The PDK used here is IHP SG13G2 with a modified .lib file: the timing, capacitance and power values were changed, while the .lef, .gds and wire RC files are unchanged. All results below are for the modified .lib, and differ from what the original PDK gives.

==> config.mk <==
export PLATFORM = ihp-sg13g2
export DESIGN_NAME = tone_player
export DESIGN_NICKNAME = d
export VERILOG_FILES = /design/src/rtl/tone_player.sv
export SDC_FILE = /design/constraint.sdc
export NUM_CORES = 1
export LEC_CHECK = 0
export ABC_AREA = 1
export BUFFER_PORTS_ARGS = -buffer_cell sg13g2_buf_4
export CAP_MARGIN = 20
export CORE_MARGIN = 22
export CORE_UTILIZATION = 30
export CTS_CLUSTER_DIAMETER = 30
export CTS_CLUSTER_SIZE = 7
export DETAILED_ROUTE_END_ITERATION = 7
export GPL_ROUTABILITY_DRIVEN = 0
export HOLD_SLACK_MARGIN = 0.08
export LIB_FILES = /design/modified/sg13g2_stdcell_typ_1p20V_25C.lib
export PLACE_DENSITY = 0.45
export SYNTH_ARGS = -nofsm -noshare
export SYNTH_HDL_FRONTEND = slang
export SYNTH_SLANG_ARGS = --single-unit
==> constraint.sdc <==
create_clock -name sclk -period 2.4 [get_ports sclk]
set_input_delay 0.48 -clock sclk [delete_from_list [all_inputs] [get_ports sclk]]
set_output_delay 0.48 -clock sclk [all_outputs]
set_load 0.1 [all_outputs]
==> src/rtl/tone_player.sv <==
// Note sequencer for a piezo buzzer: plays one note or rest per request, then a fixed silent gap.
// All timing advances on rising edges of div_clk_in, which is sampled as data in the sclk domain.
module tone_player #(
   parameter logic [23:0] DUR_UNIT  = 24'd250000,
   parameter logic [7:0]  GAP_UNITS = 8'd1
) (
   input  logic       sclk,
   input  logic       rst_n,
   input  logic       div_clk_in,
   input  logic [2:0] note,
   input  logic [7:0] dur,
   input  logic       note_valid,
   output logic       note_ready,
   input  logic       stop,
   output logic       buzzer_out,
   output logic       busy,
   output logic       done
);

   typedef enum logic [1:0] {StIdle, StPlay, StGap} state_e;

   state_e      state_q, state_d;
   logic        div_prev_q;
   logic [2:0]  note_q, note_d;
   logic [7:0]  dur_q, dur_d;
   logic [23:0] tick_cnt_q, tick_cnt_d;
   logic [7:0]  unit_cnt_q, unit_cnt_d;
   logic [15:0] tone_cnt_q, tone_cnt_d;
   logic        buzz_q, buzz_d;
   logic        zdone_q, zdone_d;
   logic        exit_done;
   logic        tick;
   logic        unit_end;
   logic [15:0] half_m1;

   assign tick     = div_clk_in & ~div_prev_q;
   assign unit_end = tick && (tick_cnt_q == DUR_UNIT - 24'd1);

   always_comb begin
      half_m1 = '0;
      case (note_q)
         3'd1:    half_m1 = 16'd47778 - 16'd1;
         3'd2:    half_m1 = 16'd42566 - 16'd1;
         3'd3:    half_m1 = 16'd37922 - 16'd1;
         3'd4:    half_m1 = 16'd35793 - 16'd1;
         3'd5:    half_m1 = 16'd31888 - 16'd1;
         3'd6:    half_m1 = 16'd28409 - 16'd1;
         3'd7:    half_m1 = 16'd25310 - 16'd1;
         default: half_m1 = '0;
      endcase
   end

   always_comb begin
      state_d    = state_q;
      note_d     = note_q;
      dur_d      = dur_q;
      tick_cnt_d = tick_cnt_q;
      unit_cnt_d = unit_cnt_q;
      tone_cnt_d = tone_cnt_q;
      buzz_d     = buzz_q;
      zdone_d    = 1'b0;
      exit_done  = 1'b0;

      if (stop) begin
         state_d    = StIdle;
         tick_cnt_d = '0;
         unit_cnt_d = '0;
         tone_cnt_d = '0;
         buzz_d     = 1'b0;
      end else begin
         case (state_q)
            StIdle: begin
               if (note_valid) begin
                  note_d     = note;
                  dur_d      = dur;
                  tick_cnt_d = '0;
                  unit_cnt_d = '0;
                  tone_cnt_d = '0;
                  buzz_d     = 1'b0;
                  // A zero-length note completes at once without entering PLAY
                  if (dur == 8'd0) zdone_d = 1'b1;
                  else             state_d = StPlay;
               end
            end
            StPlay: begin
               if (tick) begin
                  if (note_q != 3'd0) begin
                     if (tone_cnt_q == half_m1) begin
                        tone_cnt_d = '0;
                        buzz_d     = ~buzz_q;
                     end else begin
                        tone_cnt_d = tone_cnt_q + 16'd1;
                     end
                  end
                  if (unit_end) begin
                     tick_cnt_d = '0;
                     if (unit_cnt_q == dur_q - 8'd1) begin
                        // Terminal tick: silence the output on the same edge as the exit
                        unit_cnt_d = '0;
                        tone_cnt_d = '0;
                        buzz_d     = 1'b0;
                        if (GAP_UNITS == 8'd0) begin
                           state_d   = StIdle;
                           exit_done = 1'b1;
                        end else begin
                           state_d = StGap;
                        end
                     end else begin
                        unit_cnt_d = unit_cnt_q + 8'd1;
                     end
                  end else begin
                     tick_cnt_d = tick_cnt_q + 24'd1;
                  end
               end
            end
            StGap: begin
               if (tick) begin
                  if (unit_end) begin
                     tick_cnt_d = '0;
                     if (unit_cnt_q == GAP_UNITS - 8'd1) begin
                        unit_cnt_d = '0;
                        state_d    = StIdle;
                        exit_done  = 1'b1;
                     end else begin
                        unit_cnt_d = unit_cnt_q + 8'd1;
                     end
                  end else begin
                     tick_cnt_d = tick_cnt_q + 24'd1;
                  end
               end
            end
            default: state_d = StIdle;
         endcase
      end
   end

   always_ff @(posedge sclk or negedge rst_n) begin
      if (!rst_n) begin
         state_q    <= StIdle;
         div_prev_q <= 1'b1;
         note_q     <= '0;
         dur_q      <= '0;
         tick_cnt_q <= '0;
         unit_cnt_q <= '0;
         tone_cnt_q <= '0;
         buzz_q     <= 1'b0;
         zdone_q    <= 1'b0;
      end else begin
         state_q    <= state_d;
         div_prev_q <= div_clk_in;
         note_q     <= note_d;
         dur_q      <= dur_d;
         tick_cnt_q <= tick_cnt_d;
         unit_cnt_q <= unit_cnt_d;
         tone_cnt_q <= tone_cnt_d;
         buzz_q     <= buzz_d;
         zdone_q    <= zdone_d;
      end
   end

   assign note_ready = (state_q == StIdle) && !stop;
   assign busy       = (state_q != StIdle);
   assign done       = exit_done | zdone_q;
   assign buzzer_out = buzz_q;

endmodule

==> ihp-sg13g2_excerpts/config.mk <==
# Excerpt of ihp-sg13g2/config.mk
# A value set with ?= is a default, which the design's own settings replace.
export DONT_USE_CELLS += \
sg13g2_lgcp_1 \
sg13g2_sighold \
sg13g2_slgcp_1 \
sg13g2_dfrbp_2
export IO_PLACER_V ?= Metal2
export IO_PLACER_H ?= Metal3
export CORE_MARGIN ?= 17.5
export PLACE_DENSITY ?= 0.65
export MIN_ROUTING_LAYER    ?= Metal2
export MAX_ROUTING_LAYER    ?= Metal5
==> ihp-sg13g2_excerpts/tech.lef <==
# Excerpt of ihp-sg13g2/lef/sg13g2_tech.lef
LAYER Metal1
  TYPE ROUTING ;
  DIRECTION HORIZONTAL ;
  PITCH 0.42 ;
  WIDTH 0.16 ;
END Metal1
LAYER Metal2
  TYPE ROUTING ;
  DIRECTION VERTICAL ;
  PITCH 0.48 ;
  WIDTH 0.20 ;
END Metal2
LAYER Metal3
  TYPE ROUTING ;
  DIRECTION HORIZONTAL ;
  PITCH 0.42 ;
  WIDTH 0.20 ;
END Metal3
LAYER Metal4
  TYPE ROUTING ;
  DIRECTION VERTICAL ;
  PITCH 0.48 ;
  WIDTH 0.20 ;
END Metal4
LAYER Metal5
  TYPE ROUTING ;
  DIRECTION HORIZONTAL ;
  PITCH 0.42 ;
  WIDTH 0.20 ;
END Metal5
# Excerpt of ihp-sg13g2/lef/sg13g2_stdcell.lef
SITE CoreSite
  CLASS CORE ;
  SIZE 0.48 BY 3.78 ;
END CoreSite
==> ihp-sg13g2_excerpts/setRC.tcl <==
# Excerpt of ihp-sg13g2/setRC.tcl
# kohm/um and pF/um, for estimates until the routed wires are extracted.
set_layer_rc -layer Metal2 -resistance 2.53519E-03 -capacitance 1.69121E-04
set_layer_rc -layer Metal3 -resistance 1.54329E-03 -capacitance 1.82832E-04
set_layer_rc -layer Metal4 -resistance 6.31424E-04 -capacitance 1.66454E-04
set_layer_rc -layer Metal5 -resistance 6.84051E-04 -capacitance 8.57431E-05
set_wire_rc -signal -resistance 2.07259E-03 -capacitance 1.73072E-04
set_wire_rc -clock -resistance 2.48603E-03 -capacitance 1.44812E-04
==> ihp-sg13g2_excerpts/modified/cells.lib <==
/* Modified .lib (not the original IHP SG13G2 values) */
/* An excerpt, not the whole library; the values are the modified ones that the flow read. Cells:
   for some kinds of gate, the type with the most total area after synthesis (run 1). It also covers
   part of the worst setup path after synthesis (run 1). Some of that path's arcs have their delay
   table, with only the index points near the path's slews and loads. The other tables are samples,
   cut to their first index points. Other cells, attributes and tables are omitted. */
/* /design/modified/sg13g2_stdcell_typ_1p20V_25C.lib (modified) */
library (sg13g2_stdcell_typ_1p20V_25C) {
  delay_model : table_lookup;
  capacitive_load_unit (1,pf);
  leakage_power_unit : "1pW";
  time_unit : "1ns";
  voltage_unit : "1V";
  input_threshold_pct_fall : 50;
  input_threshold_pct_rise : 50;
  nom_voltage : 1.2;
  output_threshold_pct_fall : 50;
  output_threshold_pct_rise : 50;
  slew_lower_threshold_pct_fall : 20;
  slew_lower_threshold_pct_rise : 20;
  slew_upper_threshold_pct_fall : 80;
  slew_upper_threshold_pct_rise : 80;
  power_lut_template (POWER_7x7ds1) {
    variable_1 : input_transition_time;
    variable_2 : total_output_net_capacitance;
  }
  lu_table_template (TIMING_DELAY_7x7ds1) {
    variable_1 : input_net_transition;
    variable_2 : total_output_net_capacitance;
  }
  power_lut_template (passive_POWER_7x1ds1) {
    variable_1 : input_transition_time;
  }
  cell (sg13g2_a21oi_1) {
    area : 9.072;
    cell_leakage_power : 124.78;
    pin (Y) {
      direction : "output";
      function : "!((A1*A2)+B1)";
      timing () {
        related_pin : "A1";
        timing_sense : negative_unate;
        timing_type : combinational;
        cell_rise (TIMING_DELAY_7x7ds1) {
          index_1 ("0.0186, 0.0966, 0.174");
          index_2 ("0.001, 0.0234");
          values ( \
            "0.0605142, 0.230527", \
            "0.0937157, 0.272399", \
            "0.11189, 0.307603" \
          );
        }
      }
    }
    pin (A1) {
      direction : "input";
      capacitance : 0.00250155;
    }
    pin (A2) {
      direction : "input";
      capacitance : 0.00253108;
    }
    pin (B1) {
      direction : "input";
      capacitance : 0.00238898;
    }
  }
  cell (sg13g2_and3_1) {
    area : 12.7008;
    cell_leakage_power : 200.927;
    pin (X) {
      direction : "output";
      function : "(A*B*C)";
      timing () {
        related_pin : "A";
        timing_sense : positive_unate;
        timing_type : combinational;
        cell_rise (TIMING_DELAY_7x7ds1) {
          index_1 ("0.0186, 0.0966, 0.174");
          index_2 ("0.001, 0.0234, 0.039");
          values ( \
            "0.0710213, 0.130751, 0.165482", \
            "0.096143, 0.156276, 0.191235", \
            "0.114431, 0.175777, 0.210752" \
          );
        }
      }
    }
    pin (A) {
      direction : "input";
      capacitance : 0.00192715;
    }
    pin (B) {
      direction : "input";
      capacitance : 0.00191095;
    }
    pin (C) {
      direction : "input";
      capacitance : 0.00191708;
    }
  }
  cell (sg13g2_buf_8) {
    area : 23.5872;
    cell_leakage_power : 893.57;
    pin (X) {
      direction : "output";
      function : "A";
      timing () {
        related_pin : "A";
        timing_sense : positive_unate;
        timing_type : combinational;
        cell_rise (TIMING_DELAY_7x7ds1) {
          index_1 ("0.0186, 0.0966");
          index_2 ("0.001, 0.1872, 0.312");
          values ( \
            "0.0469311, 0.108117, 0.144966", \
            "0.0786899, 0.140864, 0.177587" \
          );
        }
      }
    }
    pin (A) {
      direction : "input";
      capacitance : 0.00753789;
    }
  }
  cell (sg13g2_dfrbpq_1) {
    area : 48.9888;
    cell_leakage_power : 602.409;
    pin (Q) {
      direction : "output";
      function : "IQ";
      timing () {
        related_pin : "CLK";
        timing_sense : non_unate;
        timing_type : rising_edge;
        cell_rise (TIMING_DELAY_7x7ds1) {
          index_1 ("0.0186, 0.0966, 0.174");
          index_2 ("0.001, 0.0234, 0.039");
          values ( \
            "0.14537, 0.206047, 0.246331", \
            "0.180311, 0.241523, 0.281915", \
            "0.204183, 0.265283, 0.305664" \
          );
        }
      }
    }
    pin (CLK) {
      direction : "input";
      capacitance : 0.00218805;
      internal_power () {
        rise_power (passive_POWER_7x1ds1) {
          index_1 ("0.0186, 0.0966, 0.174");
          values ( \
            "0.0160179, 0.0154577, 0.015496" \
          );
        }
      }
    }
    pin (D) {
      direction : "input";
      capacitance : 0.0011215;
    }
    pin (RESET_B) {
      direction : "input";
      capacitance : 0.00401846;
    }
    ff (IQ,IQN) {
      clear : "RESET_B'";
      clocked_on : "CLK";
      next_state : "D";
    }
  }
  cell (sg13g2_inv_1) {
    area : 5.4432;
    cell_leakage_power : 71.8236;
    pin (Y) {
      direction : "output";
      function : "!(A)";
      timing () {
        related_pin : "A";
        timing_sense : negative_unate;
        timing_type : combinational;
        cell_rise (TIMING_DELAY_7x7ds1) {
          index_1 ("0.0186, 0.0966");
          index_2 ("0.001, 0.0234");
          values ( \
            "0.0143953, 0.0594278", \
            "0.0278834, 0.0891653" \
          );
        }
      }
      internal_power () {
        related_pin : "A";
        rise_power (POWER_7x7ds1) {
          index_1 ("0.0186, 0.0966");
          index_2 ("0.001, 0.0234");
          values ( \
            "0.00264196, 0.0033974", \
            "0.00264118, 0.00297688" \
          );
        }
      }
    }
    pin (A) {
      direction : "input";
      capacitance : 0.00301082;
    }
  }
  cell (sg13g2_mux2_1) {
    area : 18.144;
    cell_leakage_power : 312.851;
    pin (X) {
      direction : "output";
      function : "(!S*A0)+(S*A1)";
      timing () {
        related_pin : "A0";
        timing_sense : positive_unate;
        timing_type : combinational;
        cell_rise (TIMING_DELAY_7x7ds1) {
          index_1 ("0.0186, 0.0966, 0.174");
          index_2 ("0.001, 0.0234");
          values ( \
            "0.074652, 0.141382", \
            "0.108209, 0.175254", \
            "0.131045, 0.198933" \
          );
        }
      }
    }
    pin (A0) {
      direction : "input";
      capacitance : 0.00264152;
    }
    pin (A1) {
      direction : "input";
      capacitance : 0.00274038;
    }
    pin (S) {
      direction : "input";
      capacitance : 0.00479779;
    }
  }
  cell (sg13g2_nand2_1) {
    area : 7.2576;
    cell_leakage_power : 63.3716;
    pin (Y) {
      direction : "output";
      function : "!(A*B)";
      internal_power () {
        related_pin : "B";
        rise_power (POWER_7x7ds1) {
          index_1 ("0.0186, 0.0966, 0.174");
          index_2 ("0.001, 0.0234, 0.039");
          values ( \
            "0.00255114, 0.0027441, 0.00271182", \
            "0.00235163, 0.00256606, 0.00257286", \
            "0.00250378, 0.00248541, 0.00253394" \
          );
        }
      }
    }
    pin (A) {
      direction : "input";
      capacitance : 0.00236646;
    }
    pin (B) {
      direction : "input";
      capacitance : 0.00244206;
    }
  }
  cell (sg13g2_nand3b_1) {
    area : 12.7008;
    pin (Y) {
      direction : "output";
      function : "!(!A_N*B*C)";
      timing () {
        related_pin : "B";
        timing_sense : negative_unate;
        timing_type : combinational;
        cell_fall (TIMING_DELAY_7x7ds1) {
          index_1 ("0.0186, 0.0966");
          index_2 ("0.001, 0.0234");
          values ( \
            "0.0399244, 0.136618", \
            "0.0575298, 0.160417" \
          );
        }
      }
      timing () {
        related_pin : "C";
        timing_sense : negative_unate;
        timing_type : combinational;
        cell_fall (TIMING_DELAY_7x7ds1) {
          index_1 ("0.0186, 0.0966, 0.174");
          index_2 ("0.001, 0.0234");
          values ( \
            "0.0427666, 0.139381", \
            "0.0605074, 0.161135", \
            "0.0723703, 0.17965" \
          );
        }
      }
    }
    pin (A_N) {
      direction : "input";
      capacitance : 0.0018225;
    }
    pin (B) {
      direction : "input";
      capacitance : 0.00243793;
    }
    pin (C) {
      direction : "input";
      capacitance : 0.00245167;
    }
  }
  cell (sg13g2_o21ai_1) {
    area : 9.072;
    cell_leakage_power : 124.107;
    pin (Y) {
      direction : "output";
      function : "!((A1+A2)*B1)";
      timing () {
        related_pin : "A2";
        timing_sense : negative_unate;
        timing_type : combinational;
        cell_rise (TIMING_DELAY_7x7ds1) {
          index_1 ("0.0186, 0.0966");
          index_2 ("0.0648, 0.108");
          values ( \
            "0.631396, 1.00454", \
            "0.67688, 1.05088" \
          );
        }
      }
    }
    pin (A1) {
      direction : "input";
      capacitance : 0.0028321;
    }
    pin (A2) {
      direction : "input";
      capacitance : 0.0028061;
    }
    pin (B1) {
      direction : "input";
      capacitance : 0.00269609;
    }
  }
  cell (sg13g2_or4_1) {
    area : 14.5152;
    cell_leakage_power : 148.931;
    pin (X) {
      direction : "output";
      function : "(A+B+C+D)";
      timing () {
        related_pin : "A";
        timing_sense : positive_unate;
        timing_type : combinational;
        cell_rise (TIMING_DELAY_7x7ds1) {
          index_1 ("0.0186, 0.0966");
          index_2 ("0.001, 0.0234");
          values ( \
            "0.0763315, 0.155026", \
            "0.125012, 0.203533" \
          );
        }
      }
    }
    pin (A) {
      direction : "input";
      capacitance : 0.00225143;
    }
    pin (B) {
      direction : "input";
      capacitance : 0.00217252;
    }
    pin (C) {
      direction : "input";
      capacitance : 0.00214402;
    }
    pin (D) {
      direction : "input";
      capacitance : 0.00207259;
    }
  }
  cell (sg13g2_xnor2_1) {
    area : 14.5152;
    cell_leakage_power : 264.883;
    pin (Y) {
      direction : "output";
      function : "!(A^B)";
      timing () {
        related_pin : "A";
        timing_sense : non_unate;
        timing_type : combinational;
        cell_rise (TIMING_DELAY_7x7ds1) {
          index_1 ("0.0186, 0.0966, 0.174");
          index_2 ("0.001, 0.0234, 0.039");
          values ( \
            "0.0397092, 0.136083, 0.201733", \
            "0.0598146, 0.159566, 0.225482", \
            "0.0723045, 0.179848, 0.246333" \
          );
        }
      }
    }
    pin (A) {
      direction : "input";
      capacitance : 0.00404769;
    }
    pin (B) {
      direction : "input";
      capacitance : 0.00366358;
    }
  }
}
(results with the modified .lib)
# The excerpt's cells in the synthesized netlist (run 1)

Instances and area:

| library cell                  | number | total area (um^2) |
|---|---|---|
| dfrbpq_1                      | 64     | 3,135.3 |
| nand2_1                       | 107    | 776.6 |
| inv_1                         | 137    | 745.7 |
| xnor2_1                       | 27     | 391.9 |
| o21ai_1                       | 35     | 317.5 |
| nand3b_1                      | 6      | 76.2 |
| buf_8                         | 3      | 70.8 |
| mux2_1                        | 3      | 54.4 |
| a21oi_1                       | 5      | 45.4 |
| and3_1                        | 2      | 25.4 |
| or4_1                         | 1      | 14.5 |
| types not in the excerpt (16) | 190    | 1,830.7 |
| all cells                     | 580    | 7,484.4 |

# Slew, load and delay along the worst setup path after synthesis (run 1)

OpenSTA, ideal clock, no wires.

Path kind: input-to-output
Arrival at the input port: 0.4800 ns

Arcs:

| library cell | arc     | transitions  | slew at the input (ns) | fanout | load capacitance (pF) | cell delay (ns) | output arrival (ns) |
|---|---|---|---|---|---|---|---|
| nand2_1      | A -> Y  | rise -> fall | 0.0000                 | 3      | 0.0076                | 0.0364          | 0.5164 |
| inv_1        | A -> Y  | fall -> rise | 0.0388                 | 2      | 0.0051                | 0.0269          | 0.5434 |
| nand3b_1     | C -> Y  | rise -> fall | 0.0230                 | 1      | 0.0030                | 0.0522          | 0.5956 |
| inv_1        | A -> Y  | fall -> rise | 0.0376                 | 1      | 0.0025                | 0.0210          | 0.6166 |
| nand3b_1     | B -> Y  | rise -> fall | 0.0158                 | 4      | 0.0119                | 0.0862          | 0.7027 |
| o21ai_1      | A2 -> Y | fall -> rise | 0.0876                 | 1      | 0.1000                | 0.9763          | 1.6790 |

Arrival time: 1.6790 ns
Required time: 1.9200 ns
Path slack: 0.2410 ns

(results with the modified .lib)
==> results of run 1 <==
area by class of cell:
type	instances	area [um^2]
fillers	1625	15900
multi-input cells	338	3220
flip-flops and latches	64	3140
inverters	163	956
clock buffers	17	749
repair buffers	36	399
worst min-delay path: stages (launching register included):
cell	delay, ps
dfrbpq_1	160
nand2_1	30
nand2_1	30
routing by layer:
layer,share of wire [%],GRT usage (%),vias up
Metal1,-,-,1891
Metal2,55,11.1,1488
Metal3,44,7.25,31
Metal4,1.0,0,2
Metal5,0.046,0,-
logic make-up (layout without fill, tap and decap cells):
logic type | Yosys count | in the layout
flops | 64 | 64
xor+xnor | 30 | 30
compound gates | 43 | 43
mux | 3 | 3
buf+inv | 178 | 216
simple gates | 262 | 262
state kept, by name (all words and copies together) (netlist names):
register    count
state_q         2
buzzer_out      1
dur_q           8
tick_cnt_q     24
tone_cnt_q     16
unit_cnt_q      8
zdone_q         1
div_prev_q      1
note_q          3
layout by cell type (no fill, tap or decap), drive strengths merged:
| cell type | synthesis | final |
|---|---|---|
| a22oi | 1 | 1 |
| and3 | 2 | 2 |
| buf | 15 | 53 |
| mux2 | 3 | 3 |
| o21ai | 35 | 35 |
| dfrbpq | 64 | 64 |
| xnor2 | 27 | 27 |
| or4 | 1 | 1 |
| a21oi | 5 | 5 |
| and2 | 1 | 1 |
| nand3 | 71 | 71 |
| xor2 | 3 | 3 |
| inv | 163 | 163 |
| or3 | 1 | 1 |
| nand3b | 6 | 6 |
| nand2b | 18 | 18 |
| a21o | 2 | 2 |
| nand2 | 138 | 138 |
| nand4 | 24 | 24 |
through the flow:
stage                     hold slack [ps]  worst slack [ps]  cells  utilization (%)  instance area (um^2)
after CTS                             255               670    618             34.7                  8460
after global placement                246               665    601             31.6                  7710
final                                 253               705    618             34.7                  8460
after floorplan                       234               241    580                -                  7480
after global routing                  272               580    618             34.7                  8460
after detailed placement              248               672    601             31.6                  7710
worst paths after layout:
check,endpoint,slack [ps],cells after the start
worst min-delay path,tone_cnt_q[15]$_DFFE_PN0P_,250,2
min in group asynchronous,tick_cnt_q[4]$_DFFE_PN0P_,440,1
worst max-delay path,done,710,8
worst max register to register,unit_cnt_q[4]$_DFFE_PN0P_,1060,18
max in group asynchronous,tone_cnt_q[9]$_DFFE_PN0P_,1380,4
worst min register to register,tone_cnt_q[15]$_DFFE_PN0P_,250,2
power groups by stage:
stage	logic, uW	clock network (uW)	registers, uW
2_1_floorplan	936	0	2430
3_3_place_gp	1050	0	2470
3_5_place_dp	1060	0	2470
4_1_cts	1060	1720	2460
5_1_grt	1180	1770	2470
6_report	1050	1690	2460
==> metrics.json, run 1 <==
{
  "outcome": "finished, violations left",
  "violations": "fanout limit",
  "yosysWarnings": 1,
  "setup.worst_path.end_class": "output port",
  "worstPathMaxFanout": 4,
  "powerDensity_mw_per_mm2": 614,
  "critPathSlowestCell": "o21ai_1",
  "xor_xnor_fraction_of_synth_area_pct": 5.82,
  "timing.critical_path.buf_inv": 4,
  "post_cts.repair.setup_buffers": 0,
  "num_vias": 3412,
  "worst_setup_path_start_kind": "input port",
  "route.layer.metal2.wl_mm": 7.05,
  "dominant_combinational_cell_family_by_area_after_synthesis": "simple AND/OR/NAND/NOR gates",
  "clock_tree.buffer_depth": 2,
  "num_rows": 41,
  "unrepaired_setup_endpoints_after_global_routing": "no",
  "wl_per_cell_um": 20.9,
  "design.die.area_mm2": 0.0408,
  "final_net_count": 636,
  "io_buffer_count": 19,
  "leading_post_synthesis_cells_by_instance_count": "inv_1, nand2_1, nand3_1",
  "combined_global_route_utilization_of_all_metal_layers_pct": 4.48,
  "post-route-period-util_pct": 70.6,
  "peakVddDrop_mv": 4.69,
  "detailed_place_hpwl_mm": 10.2,
  "cp-startpoint": "div_clk_in",
  "p_int_uw": 4240,
  "die_x_um": 202,
  "synth.cell_area_mm2": 0.00748,
  "first_global_vias": 3503,
  "htreeDepth": 4,
  "cts_hold_repair.buffers": 0,
  "timing_worst_setup_path_type": "input port to output port",
  "clock_power_share_pct": 32.5,
  "synth_compound_gate_area_share_pct": 5.33,
  "finalWorstPathRequiredPeriod_ps": 1690,
  "synth_top_cells_by_area": "dfrbpq_1, nand2_1, inv_1, nand3_1, xnor2_1",
  "setup_viol": 0,
  "fin_total_pwr_uw": 5200,
  "post_synth_inst_count": 580,
  "clock_latency_ps": 230,
  "drt.antenna.violating_nets": 0,
  "postSynth.topFlopCell": "dfrbpq_1",
  "die_h_um": 202,
  "synthDominantAreaCellType": "dfrbpq_1",
  "drv_cap": 0,
  "path_cells": "buf_4 > nand2_1 > inv_1 > nand3b_1 > inv_1 > nand3b_1 > o21ai_1 > buf_4",
  "leakage_uw": 1.05,
  "drc_errors": 0,
  "switching_share_pct": 18.5,
  "detail_route.first_pass.iterations": 4,
  "worst_hold_startpoint": "tone_cnt_q[15]$_DFFE_PN0P_",
  "max_clock_freq_mhz": 590,
  "wirelength_mm": 12.9,
  "synth-simple-area-share_pct": 31.1,
  "fraction_of_final_layout_cells_sized_beyond_drive_strength_1_pct": 15.2,
  "fanout_violations": 1,
  "timing.setup.tns_ps": 0,
  "slew_headroom_pct": 82.4,
  "nWellTaps": 0,
  "worstHoldPathType": "register to register",
  "post_cts_resized": 0,
  "comb_power_share_pct": 20.2,
  "initialDrtViolationCount": 118,
  "grt_start_max_net_pins": 17,
  "yosys-mux-area-fraction_pct": 0.727,
  "timing.final.max_slew_violations": 0,
  "fp.coreArea_mm2": 0.0244,
  "worst_slew_pin_slew_ps": 440,
  "synth_seq_area_share_pct": 41.9,
  "postSynthRegisterBits": 64,
  "metal4RoutedLength_um": 132,
  "required_ps": 1920,
  "cts_made_buffers": 17,
  "cp_data_arrival_time_ps": 1210,
  "vias_per_cell": 5.52,
  "num_antenna_cells": 0,
  "syn_to_final_growth_pct": 13.0,
  "r2r_start": "state_q[1]$_DFFE_PN0P_",
  "netlist-cell-type-count": 27,
  "netSwitchingPower_uw": 959,
  "share_seq_of_total_power_pct": 47.3,
  "crit_family": "buffers and inverters",
  "grt_remaining_overflow": 0,
  "hold_violations": 0,
  "syn-num-nets": 596,
  "synth_most_common_cell": "inv_1",
  "cpPeakStageDelay_ps": 180,
  "metal3_routed_wl_mm": 5.73,
  "grt_antenna_before_repair": 0,
  "synth_top_cell_area_share_pct": 41.9,
  "cts_root_buffer": "buf_8",
  "io_pins": 20,
  "fin_worst_skew_ps": 8.38,
  "clock_pin_transition_on_the_worst_setup_and_hold_timing_paths_ps": 20,
  "global_route_wire_length_before_repair_mm": 21.2,
  "cts_tree": "done",
  "syn_area_per_cell_um2": 12.9,
  "initial_core_util_pct": 30.7,
  "tritoncts_num_sinks": 64
}
No activity file was read; power rests on OpenSTA's default activity.
==> run 2: changes to the inputs <==
==> constraint.sdc (replaced) <==
create_clock -name sclk -period 1.62 [get_ports sclk]
set_input_delay 0.324 -clock sclk [delete_from_list [all_inputs] [get_ports sclk]]
set_output_delay 0.324 -clock sclk [all_outputs]
set_load 0.1 [all_outputs]
(results with the modified .lib)
==> run 2 against run 1 <==
  * The run still ends with fanout limit unresolved
  * Sequential share of layout area decreased by 0.25 points
  * Combinational power increased by 50%
  * First-iteration DRC count unchanged
  * Sequential cell count unchanged
  * Total power increased by 48%
  * Die area unchanged
  * Hold slack got worse by 50 ps
  * Non-clock buffer count increased by 7
  * Register-to-register slack got worse by 680 ps
  * Utilization increased by 0.23 points
  * Critical endpoint unchanged
==> metrics.json, run 2 (synthesis gave the netlist of run 1 again) <==
{
  "outcome": {"value": "finished, violations left", "change": "unchanged"},
  "violations": {"value": "fanout limit", "change": "unchanged"},
  "wirelength": {"value": 12.8, "unit": "mm", "change": "was 12.9 mm"},
  "io_pins": {"value": 20, "change": "unchanged"},
  "multi_input_area": {"value": 0.00322, "unit": "mm^2", "change": "about the same"},
  "vias_per_cell": {"value": 5.51, "change": "was 5.52"},
  "hold_violations": {"value": 0, "change": "unchanged"},
  "path_cells": {"value": "nand3_1 > inv_2 > nand2_2 > inv_2 > nand3b_1 > inv_1 > nand3b_1 > o21ai_1 > buf_4", "change": "was buf_4 > nand2_1 > inv_1 > nand3b_1 > inv_1 > nand3b_1 > o21ai_1 > buf_4"},
  "global_route_wire_length_before_repair": {"value": 21.4, "unit": "mm", "change": "was 21.2 mm"},
  "leakage": {"value": 1.05, "unit": "uW", "change": "about the same"},
  "combined_global_route_utilization_of_all_metal_layers": {"value": 4.52, "unit": "%", "change": "was 4.48%"},
  "io_buffer_count": {"value": 19, "change": "unchanged"},
  "timing_worst_setup_path_type": {"value": "register to output port", "change": "was input port to output port"},
  "worstHoldPathType": {"value": "input port to register", "change": "was register to register"},
  "nWellTaps": {"value": 0, "change": "unchanged"},
  "worstPathMaxFanout": {"value": 4, "change": "unchanged"},
  "finalWorstPathRequiredPeriod_ps": 1460,
  "detailed_place_hpwl": {"value": 10.2, "unit": "mm", "change": "about the same"},
  "initialDrtViolationCount": {"value": 118, "change": "unchanged"},
  "timing.final.max_slew_violations": {"value": 0, "change": "unchanged"},
  "die_x": {"value": 202, "unit": "um", "change": "unchanged"},
  "post-route-period-util_pct": 90.3,
  "clock_latency": {"value": 230, "unit": "ps", "change": "about the same"},
  "fraction_of_final_layout_cells_sized_beyond_drive_strength_1": {"value": 15.4, "unit": "%", "change": "was 15.2%"},
  "timing.critical_path.buf_inv": {"value": 4, "change": "unchanged"},
  "worst_setup_path_start_kind": {"value": "register", "change": "was input port"},
  "worst_slew_pin_slew": {"value": 254, "unit": "ps", "change": "was 440 ps"},
  "grt_antenna_before_repair": {"value": 0, "change": "unchanged"},
  "final_net_count": {"value": 643, "change": "was 636"},
  "cts_root_buffer": {"value": "buf_8", "change": "unchanged"},
  "syn_to_final_growth": {"value": 13.7, "unit": "%", "change": "was 13.0%"},
  "slew_headroom": {"value": 89.9, "unit": "%", "change": "was 82.4%"},
  "initial_core_util": {"value": 30.7, "unit": "%", "change": "unchanged"},
  "cts_made_buffers": {"value": 17, "change": "unchanged"},
  "grt_remaining_overflow": {"value": 0, "change": "unchanged"},
  "cp_data_arrival_time": {"value": 1140, "unit": "ps", "change": "was 1210 ps"},
  "fin_worst_skew": {"value": 4.39, "unit": "ps", "change": "was 8.38 ps"},
  "drc_errors": {"value": 0, "change": "unchanged"},
  "crit_family": {"value": "simple AND/OR/NAND/NOR gates", "change": "was buffers and inverters"},
  "metal4RoutedLength": {"value": 178, "unit": "um", "change": "was 132 um"},
  "powerDensity": {"value": 904, "unit": "mW/mm^2", "change": "was 614 mW/mm^2"},
  "cts_tree": {"value": "done", "change": "unchanged"},
  "route.layer.metal2.wl": {"value": 6.71, "unit": "mm", "change": "was 7.05 mm"},
  "cts_hold_repair.buffers": {"value": 0, "change": "unchanged"},
  "layout.filler_cells": {"value": 1609, "change": "was 1625"},
  "drv_cap": {"value": 0, "change": "unchanged"},
  "layout_commonest_cell": {"value": "inv_1", "change": "unchanged"},
  "num_rows": {"value": 41, "change": "unchanged"},
  "unrepaired_setup_endpoints_after_global_routing": {"value": "no", "change": "unchanged"},
  "post_cts_resized": {"value": 0, "change": "unchanged"},
  "regArea": {"value": 0.00314, "unit": "mm^2", "change": "unchanged"},
  "wl_per_cell": {"value": 20.5, "unit": "um", "change": "was 20.9 um"},
  "required": {"value": 1300, "unit": "ps", "change": "was 1920 ps"},
  "layout.cells.most_common_list": {"value": "inv_1, nand2_1, nand3_1", "change": "unchanged"},
  "cpPeakStageDelay": {"value": 180, "unit": "ps", "change": "about the same"},
  "top_register": {"value": "tick_cnt_q", "change": "unchanged"},
  "placed_area": {"value": 0.00775, "unit": "mm^2", "change": "was 0.00771 mm^2"},
  "top_regs": {"value": "tick_cnt_q x24, tone_cnt_q x16", "change": "unchanged"},
  "post_cts.repair.setup_buffers": {"value": 0, "change": "unchanged"},
  "clock_pin_transition_on_the_worst_setup_and_hold_timing_paths": {"value": 20, "unit": "ps", "change": "about the same"},
  "die_h": {"value": 202, "unit": "um", "change": "unchanged"},
  "setup_viol": {"value": 0, "change": "unchanged"},
  "htreeDepth": {"value": 4, "change": "unchanged"},
  "num_antenna_cells": {"value": 0, "change": "unchanged"},
  "utilization": {"value": 34.9, "unit": "%", "change": "was 34.7%"},
  "peakVddDrop": {"value": 29.4, "unit": "mV", "change": "was 4.69 mV"},
  "setup.worst_path.end_class": {"value": "output port", "change": "unchanged"},
  "design.die.area": {"value": 0.0408, "unit": "mm^2", "change": "unchanged"},
  "fp.coreArea": {"value": 0.0244, "unit": "mm^2", "change": "unchanged"},
  "grt_start_max_net_pins": {"value": 17, "change": "unchanged"},
  "fanout_violations": {"value": 1, "change": "unchanged"},
  "metal3_routed_wl": {"value": 5.93, "unit": "mm", "change": "was 5.73 mm"},
  "largest_register_ffs": {"value": 24, "change": "unchanged"},
  "critPathSlowestCell": {"value": "dfrbpq_1", "change": "was o21ai_1"},
  "detail_route.first_pass.iterations": {"value": 4, "change": "unchanged"},
  "first_global_vias": {"value": 3608, "change": "was 3503"},
  "clock_tree.buffer_depth": {"value": 2, "change": "unchanged"},
  "tritoncts_num_sinks": {"value": 64, "change": "unchanged"},
  "num_vias": {"value": 3444, "change": "was 3412"},
  "finalInstanceArea": {"value": 0.00851, "unit": "mm^2", "change": "was 0.00846 mm^2"},
  "drt.antenna.violating_nets": {"value": 0, "change": "unchanged"},
  "max_clock_freq_mhz": 683
}
[run 2: cell count changes in the layout (fill, tap and decap cells not counted)]
cell,delta
nand2_2,+1
inv_1,-1
nand2_1,-1
buf_1,+7
inv_2,+1
[run 2: per-layer routing]
| metal | GRT usage, % | share of wire [%] |
|---|---|---|
| Metal5 | 0 | 0.023 |
| Metal4 | 0 | 1.4 |
| Metal3 | 7.88 | 46 |
| Metal2 | 10.4 | 52 |
[run 2: layout make-up]
cell class	count	area share (%)
clock buffers	17	8.80
inverters	163	11.3
multi-input cells	338	37.8
flip-flops and latches	64	36.8
repair buffers	43	5.29
[run 2: worst reg2reg max path: cells and delay by family, from the launching register on]
kind            cells  stage delay (ps)
buf+inv             8              280
compound gates      1              130
flops               1              190
simple gates       11              520
[run 2: where the power goes]
group          total, uW  internal [uW]  switching, uW
registers           3630           3520            118
logic               1570            773            797
clock network       2490           1990            504
[run 2: path summary, 6_finish.rpt]
kind,start,to,slack (ps),depth (start not counted)
setup / recovery,tick_cnt_q[0]$_DFFE_PN0P_,done,160,9
setup reg to reg,dur_q[1]$_DFFE_PN0P_,tone_cnt_q[3]$_DFFE_PN0P_,380,20
max in group asynchronous,rst_n,tone_cnt_q[5]$_DFFE_PN0P_,950,3
min in group asynchronous,rst_n,unit_cnt_q[7]$_DFFE_PN0P_,280,1
hold reg to reg,tone_cnt_q[15]$_DFFE_PN0P_,tone_cnt_q[15]$_DFFE_PN0P_,250,2
hold / removal,div_clk_in,div_prev_q$_DFF_PN1_,200,2
[run 2: metrics by stage]
step                      setup TNS [ps]  setup slack, ps  total power (uW)  hold WS [ps]  instances
after detailed placement               0              239              5240           247        606
after CTS                              0             93.8              7760           191        623
after global placement                 0              242              5230           257        606
after floorplan                     -214             -214              4990           234        580
after global routing                   0             35.7              8030           184        625
final                                  0              156              7700           203        625
==> run 3: changes to the inputs <==
--- a/config.mk
+++ b/config.mk
@@ -5,8 +5,7 @@
 export SDC_FILE = /design/constraint.sdc
 export NUM_CORES = 1
 export LEC_CHECK = 0
-export ABC_AREA = 1
-export BUFFER_PORTS_ARGS = -buffer_cell sg13g2_buf_4
+export BUFFER_PORTS_ARGS = -buffer_cell sg13g2_buf_2
 export CAP_MARGIN = 20
 export CORE_MARGIN = 22
 export CORE_UTILIZATION = 30
@@ -17,6 +16,7 @@
 export HOLD_SLACK_MARGIN = 0.08
 export LIB_FILES = /design/modified/sg13g2_stdcell_typ_1p20V_25C.lib
 export PLACE_DENSITY = 0.45
+export SLEW_MARGIN = 20
 export SYNTH_ARGS = -nofsm -noshare
 export SYNTH_HDL_FRONTEND = slang
 export SYNTH_SLANG_ARGS = --single-unit
(results with the modified .lib)
==> run 3 against run 2 <==
  * The flow still finishes with violations (fanout limit)
  * Register-to-register slack lost 310 ps
  * Combinational power shrank 48%
  * Hold slack lost 7.5 ps
  * Global-route usage grew 0.18 points
  * First-iteration DRC count grew 53%
  * Synthesized cell count shrank 22%
  * Clock power is essentially flat
  * Count of clock-buffer cells in the layout is the same
  * Largest cell class unchanged
  * Die area shrank 2.5%
  * Final cell count shrank 17%
==> metrics.json, run 3 <==
{
  "outcome": {"value": "finished, violations left", "change": "unchanged"},
  "violations": {"value": "fanout limit", "change": "unchanged"},
  "num_rows": {"value": 40, "change": "was 41"},
  "timing.setup.tns": {"value": 0, "unit": "ps", "change": "unchanged"},
  "setup_viol": {"value": 0, "change": "unchanged"},
  "htreeDepth": {"value": 4, "change": "unchanged"},
  "io_buffer_count": {"value": 19, "change": "unchanged"},
  "unrepaired_setup_endpoints_after_global_routing": {"value": "yes", "change": "was no"},
  "num_vias": {"value": 3262, "change": "was 3444"},
  "required": {"value": 1300, "unit": "ps", "change": "about the same"},
  "synthDominantAreaCellType": {"value": "dfrbpq_1", "change": "unchanged"},
  "top_regs": {"value": "tick_cnt_q x24, tone_cnt_q x16", "change": "unchanged"},
  "die_x": {"value": 199, "unit": "um", "change": "was 202 um"},
  "nWellTaps": {"value": 0, "change": "unchanged"},
  "syn_area_per_cell": {"value": 16.1, "unit": "um^2", "change": "was 12.9 um^2"},
  "leakage": {"value": 1.00, "unit": "uW", "change": "was 1.05 uW"},
  "detail_route.first_pass.iterations": {"value": 4, "change": "unchanged"},
  "vias_per_cell": {"value": 6.27, "change": "was 5.51"},
  "cts_hold_repair.buffers": {"value": 0, "change": "unchanged"},
  "finalInstanceArea": {"value": 0.00844, "unit": "mm^2", "change": "was 0.00851 mm^2"},
  "setup.worst_path.end_class": {"value": "output port", "change": "unchanged"},
  "synth_seq_area_share": {"value": 43.3, "unit": "%", "change": "was 41.9%"},
  "dp.cells": {"value": 487, "change": "was 606"},
  "layout.filler_cells": {"value": 1515, "change": "was 1609"},
  "largest_register_ffs": {"value": 24, "change": "unchanged"},
  "syn_to_final_growth": {"value": 16.6, "unit": "%", "change": "was 13.7%"},
  "worstPathMaxFanout": {"value": 2, "change": "was 4"},
  "wl_per_cell": {"value": 25.5, "unit": "um", "change": "was 20.5 um"},
  "die_h": {"value": 199, "unit": "um", "change": "was 202 um"},
  "finalNonFillerCells": {"value": 520, "change": "was 625"},
  "metal4RoutedLength": {"value": 157, "unit": "um", "change": "was 178 um"},
  "layout_commonest_cell": {"value": "buf_1", "change": "was inv_1"},
  "slew_headroom": {"value": 84.4, "unit": "%", "change": "was 89.9%"},
  "worstHoldPathType": {"value": "input port to register", "change": "unchanged"},
  "grt_antenna_before_repair": {"value": 0, "change": "unchanged"},
  "initial_core_util": {"value": 30.9, "unit": "%", "change": "was 30.7%"},
  "worst_setup_path_start_kind": {"value": "register", "change": "unchanged"},
  "fin_total_pwr": {"value": 6670, "unit": "uW", "change": "was 7700 uW"},
  "post_synth_inst_count": {"value": 451, "change": "was 580"},
  "clock_pin_transition_on_the_worst_setup_and_hold_timing_paths": {"value": 20, "unit": "ps", "change": "about the same"},
  "post-route-period-util": {"value": 99.1, "unit": "%", "change": "was 90.3%"},
  "drt.antenna.violating_nets": {"value": 0, "change": "unchanged"},
  "route.layer.metal2.wl": {"value": 7.36, "unit": "mm", "change": "was 6.71 mm"},
  "synth_top_cells_by_area": {"value": "dfrbpq_1, xnor2_1, nor2_1, xor2_1, mux2_1", "change": "was dfrbpq_1, nand2_1, inv_1, nand3_1, xnor2_1"},
  "syn-num-nets": {"value": 467, "change": "was 596"},
  "first_global_vias": {"value": 3387, "change": "was 3608"},
  "clock_latency": {"value": 220, "unit": "ps", "change": "was 230 ps"},
  "final_net_count": {"value": 538, "change": "was 643"},
  "netlist-cell-type-count": {"value": 35, "change": "was 27"},
  "cp_data_arrival_time": {"value": 1280, "unit": "ps", "change": "was 1140 ps"},
  "drc_errors": {"value": 0, "change": "unchanged"},
  "synth_most_common_cell": {"value": "dfrbpq_1", "change": "was inv_1"},
  "detailed_place_hpwl": {"value": 10.0, "unit": "mm", "change": "was 10.2 mm"},
  "fp.coreArea": {"value": 0.0234, "unit": "mm^2", "change": "was 0.0244 mm^2"},
  "grt_remaining_overflow": {"value": 0, "change": "unchanged"},
  "cts_tree": {"value": "done", "change": "unchanged"},
  "initialDrtViolationCount": {"value": 180, "change": "was 118"},
  "synth_top_cell_area_share": {"value": 43.3, "unit": "%", "change": "was 41.9%"},
  "postSynth.topFlopCell": {"value": "dfrbpq_1", "change": "unchanged"},
  "fin_worst_skew": {"value": 3.78, "unit": "ps", "change": "was 4.39 ps"},
  "cts_made_buffers": {"value": 17, "change": "unchanged"},
  "fraction_of_final_layout_cells_sized_beyond_drive_strength_1": {"value": 15.0, "unit": "%", "change": "was 15.4%"},
  "top_register": {"value": "tick_cnt_q", "change": "unchanged"},
  "powerDensity": {"value": 790, "unit": "mW/mm^2", "change": "was 904 mW/mm^2"},
  "hold_violations": {"value": 0, "change": "unchanged"},
  "cts_root_buffer": {"value": "buf_8", "change": "unchanged"},
  "io_pins": {"value": 20, "change": "unchanged"},
  "global_route_wire_length_before_repair": {"value": 21.5, "unit": "mm", "change": "was 21.4 mm"},
  "clock_tree.buffer_depth": {"value": 2, "change": "unchanged"},
  "timing_worst_setup_path_type": {"value": "register to output port", "change": "unchanged"},
  "metal3_routed_wl": {"value": 5.75, "unit": "mm", "change": "was 5.93 mm"},
  "worst_slew_pin_slew": {"value": 390, "unit": "ps", "change": "was 254 ps"},
  "topRoutingLayerUsed": {"value": "Metal5", "change": "unchanged"},
  "synth.cell_area": {"value": 0.00724, "unit": "mm^2", "change": "was 0.00748 mm^2"},
  "yosysWarnings": {"value": 1, "change": "unchanged"},
  "tritoncts_num_sinks": {"value": 64, "change": "unchanged"},
  "grt_start_max_net_pins": {"value": 17, "change": "unchanged"},
  "timing.final.max_slew_violations": {"value": 0, "change": "unchanged"},
  "leading_post_synthesis_cells_by_instance_count": {"value": "dfrbpq_1, nor2_1, buf_1", "change": "was inv_1, nand2_1, nand3_1"},
  "postSynthRegisterBits": {"value": 64, "change": "unchanged"},
  "peakVddDrop": {"value": 7.04, "unit": "mV", "change": "was 29.4 mV"},
  "design.die.area": {"value": 0.0398, "unit": "mm^2", "change": "was 0.0408 mm^2"},
  "wirelength": {"value": 13.3, "unit": "mm", "change": "was 12.8 mm"},
  "fanout_violations": {"value": 1, "change": "unchanged"},
  "drv_cap": {"value": 0, "change": "unchanged"},
  "finalWorstPathRequiredPeriod": {"value": 1610, "unit": "ps", "change": "was 1460 ps"},
  "layout.cells.most_common_list": {"value": "buf_1, dfrbpq_1, nor2_1", "change": "was inv_1, nand2_1, nand3_1"},
  "placed_area": {"value": 0.00745, "unit": "mm^2", "change": "was 0.00775 mm^2"},
  "combined_global_route_utilization_of_all_metal_layers": {"value": 4.69, "unit": "%", "change": "was 4.52%"},
  "max_clock_freq": {"value": 623, "unit": "MHz", "change": "was 683 MHz"},
  "num_antenna_cells": {"value": 0, "change": "unchanged"}
}
run 3: cell count changes in the layout (fill, tap and decap cells not counted), moves of 16 or more:
| cell | delta |
|---|---|
| xor2_1 | +24 |
| nand3_1 | -53 |
| buf_4 | -17 |
| buf_1 | +41 |
| nand2_2 | -31 |
| inv_2 | -22 |
| o21ai_1 | -22 |
| nor2_1 | +52 |
| buf_2 | +22 |
| nand2_1 | -81 |
| inv_1 | -121 |
| mux2_1 | +16 |
run 3: critical path, cell delays in order, from the launching register on:
cell and delay [ps]:
dfrbpq_2 160, or4_1 230, nor3_2 100, nand4_1 110
nor4_2 190, buf_1 90, or2_1 90, buf_8 90
run 3: worst paths after layout:
kind                            cells after the start                        from                    endpoint  slack (ps)
min in group asynchronous                           1                       rst_n  tick_cnt_q[20]$_DFFE_PN0P_         320
worst min-delay path                                2                  div_clk_in        div_prev_q$_DFF_PN1_         200
worst max-delay path                                7   tick_cnt_q[5]$_DFFE_PN0P_                        done          10
worst max register to register                     19  tick_cnt_q[14]$_DFFE_PN0P_  tick_cnt_q[23]$_DFFE_PN0P_          70
max in group asynchronous                           3                       rst_n        dur_q[7]$_DFFE_PN0P_         920
worst min register to register                      2   tick_cnt_q[3]$_DFFE_PN0P_   tick_cnt_q[3]$_DFFE_PN0P_         270
run 3: cells by family after synthesis:
logic type / synth area share, %
AOI/OAI and AO/OA: 6.76
xor gates and xnor gates: 11.2
buffers and inverters: 6.61
DFF: 43.3
muxes: 4.76
and+or+nand+nor: 27.4
run 3: routing by layer:
layer   vias up  GRT usage (%)
Metal1     1731              -
Metal2     1491           11.7
Metal3       38           7.52
Metal4        2              0
Metal5        -              0
run 3: metrics by stage:
| stage | hold slack (ps) | util, % | setup slack [ps] |
|---|---|---|---|
| after floorplan | 248 | - | 65.3 |
| after global placement | 270 | 31.8 | 46.3 |
| after detailed placement | 273 | 31.8 | -7.10 |
| after CTS | 181 | 35.3 | -72.9 |
| after global routing | 182 | 36.0 | -118 |
| final | 195 | 36.0 | 14.1 |
run 3: power breakdown:
part,switching [uW],total (uW),internal (uW)
clock network,500,2490,1990
logic,323,815,492
registers,71.7,3360,3290
total,894,6670,5770
run 3: cell type report:
cell class              count  area, um^2  area share, %
flip-flops and latches     64        3140           37.2
inverters                  16        88.9           1.05
clock buffers              17         749           8.88
repair buffers             90         724           8.58
multi-input cells         333        3740           44.3
run 3: what timing repair did:
| action | 4_1_cts | 5_1_grt |
|---|---|---|
| pin swaps | 6 | 11 |
| setup endpoints to repair | 1 | 13 |
| endpoints found under the hold margin | 0 | 0 |
| setup buffers | 2 | 14 |
| resized for setup | 8 | 9 |
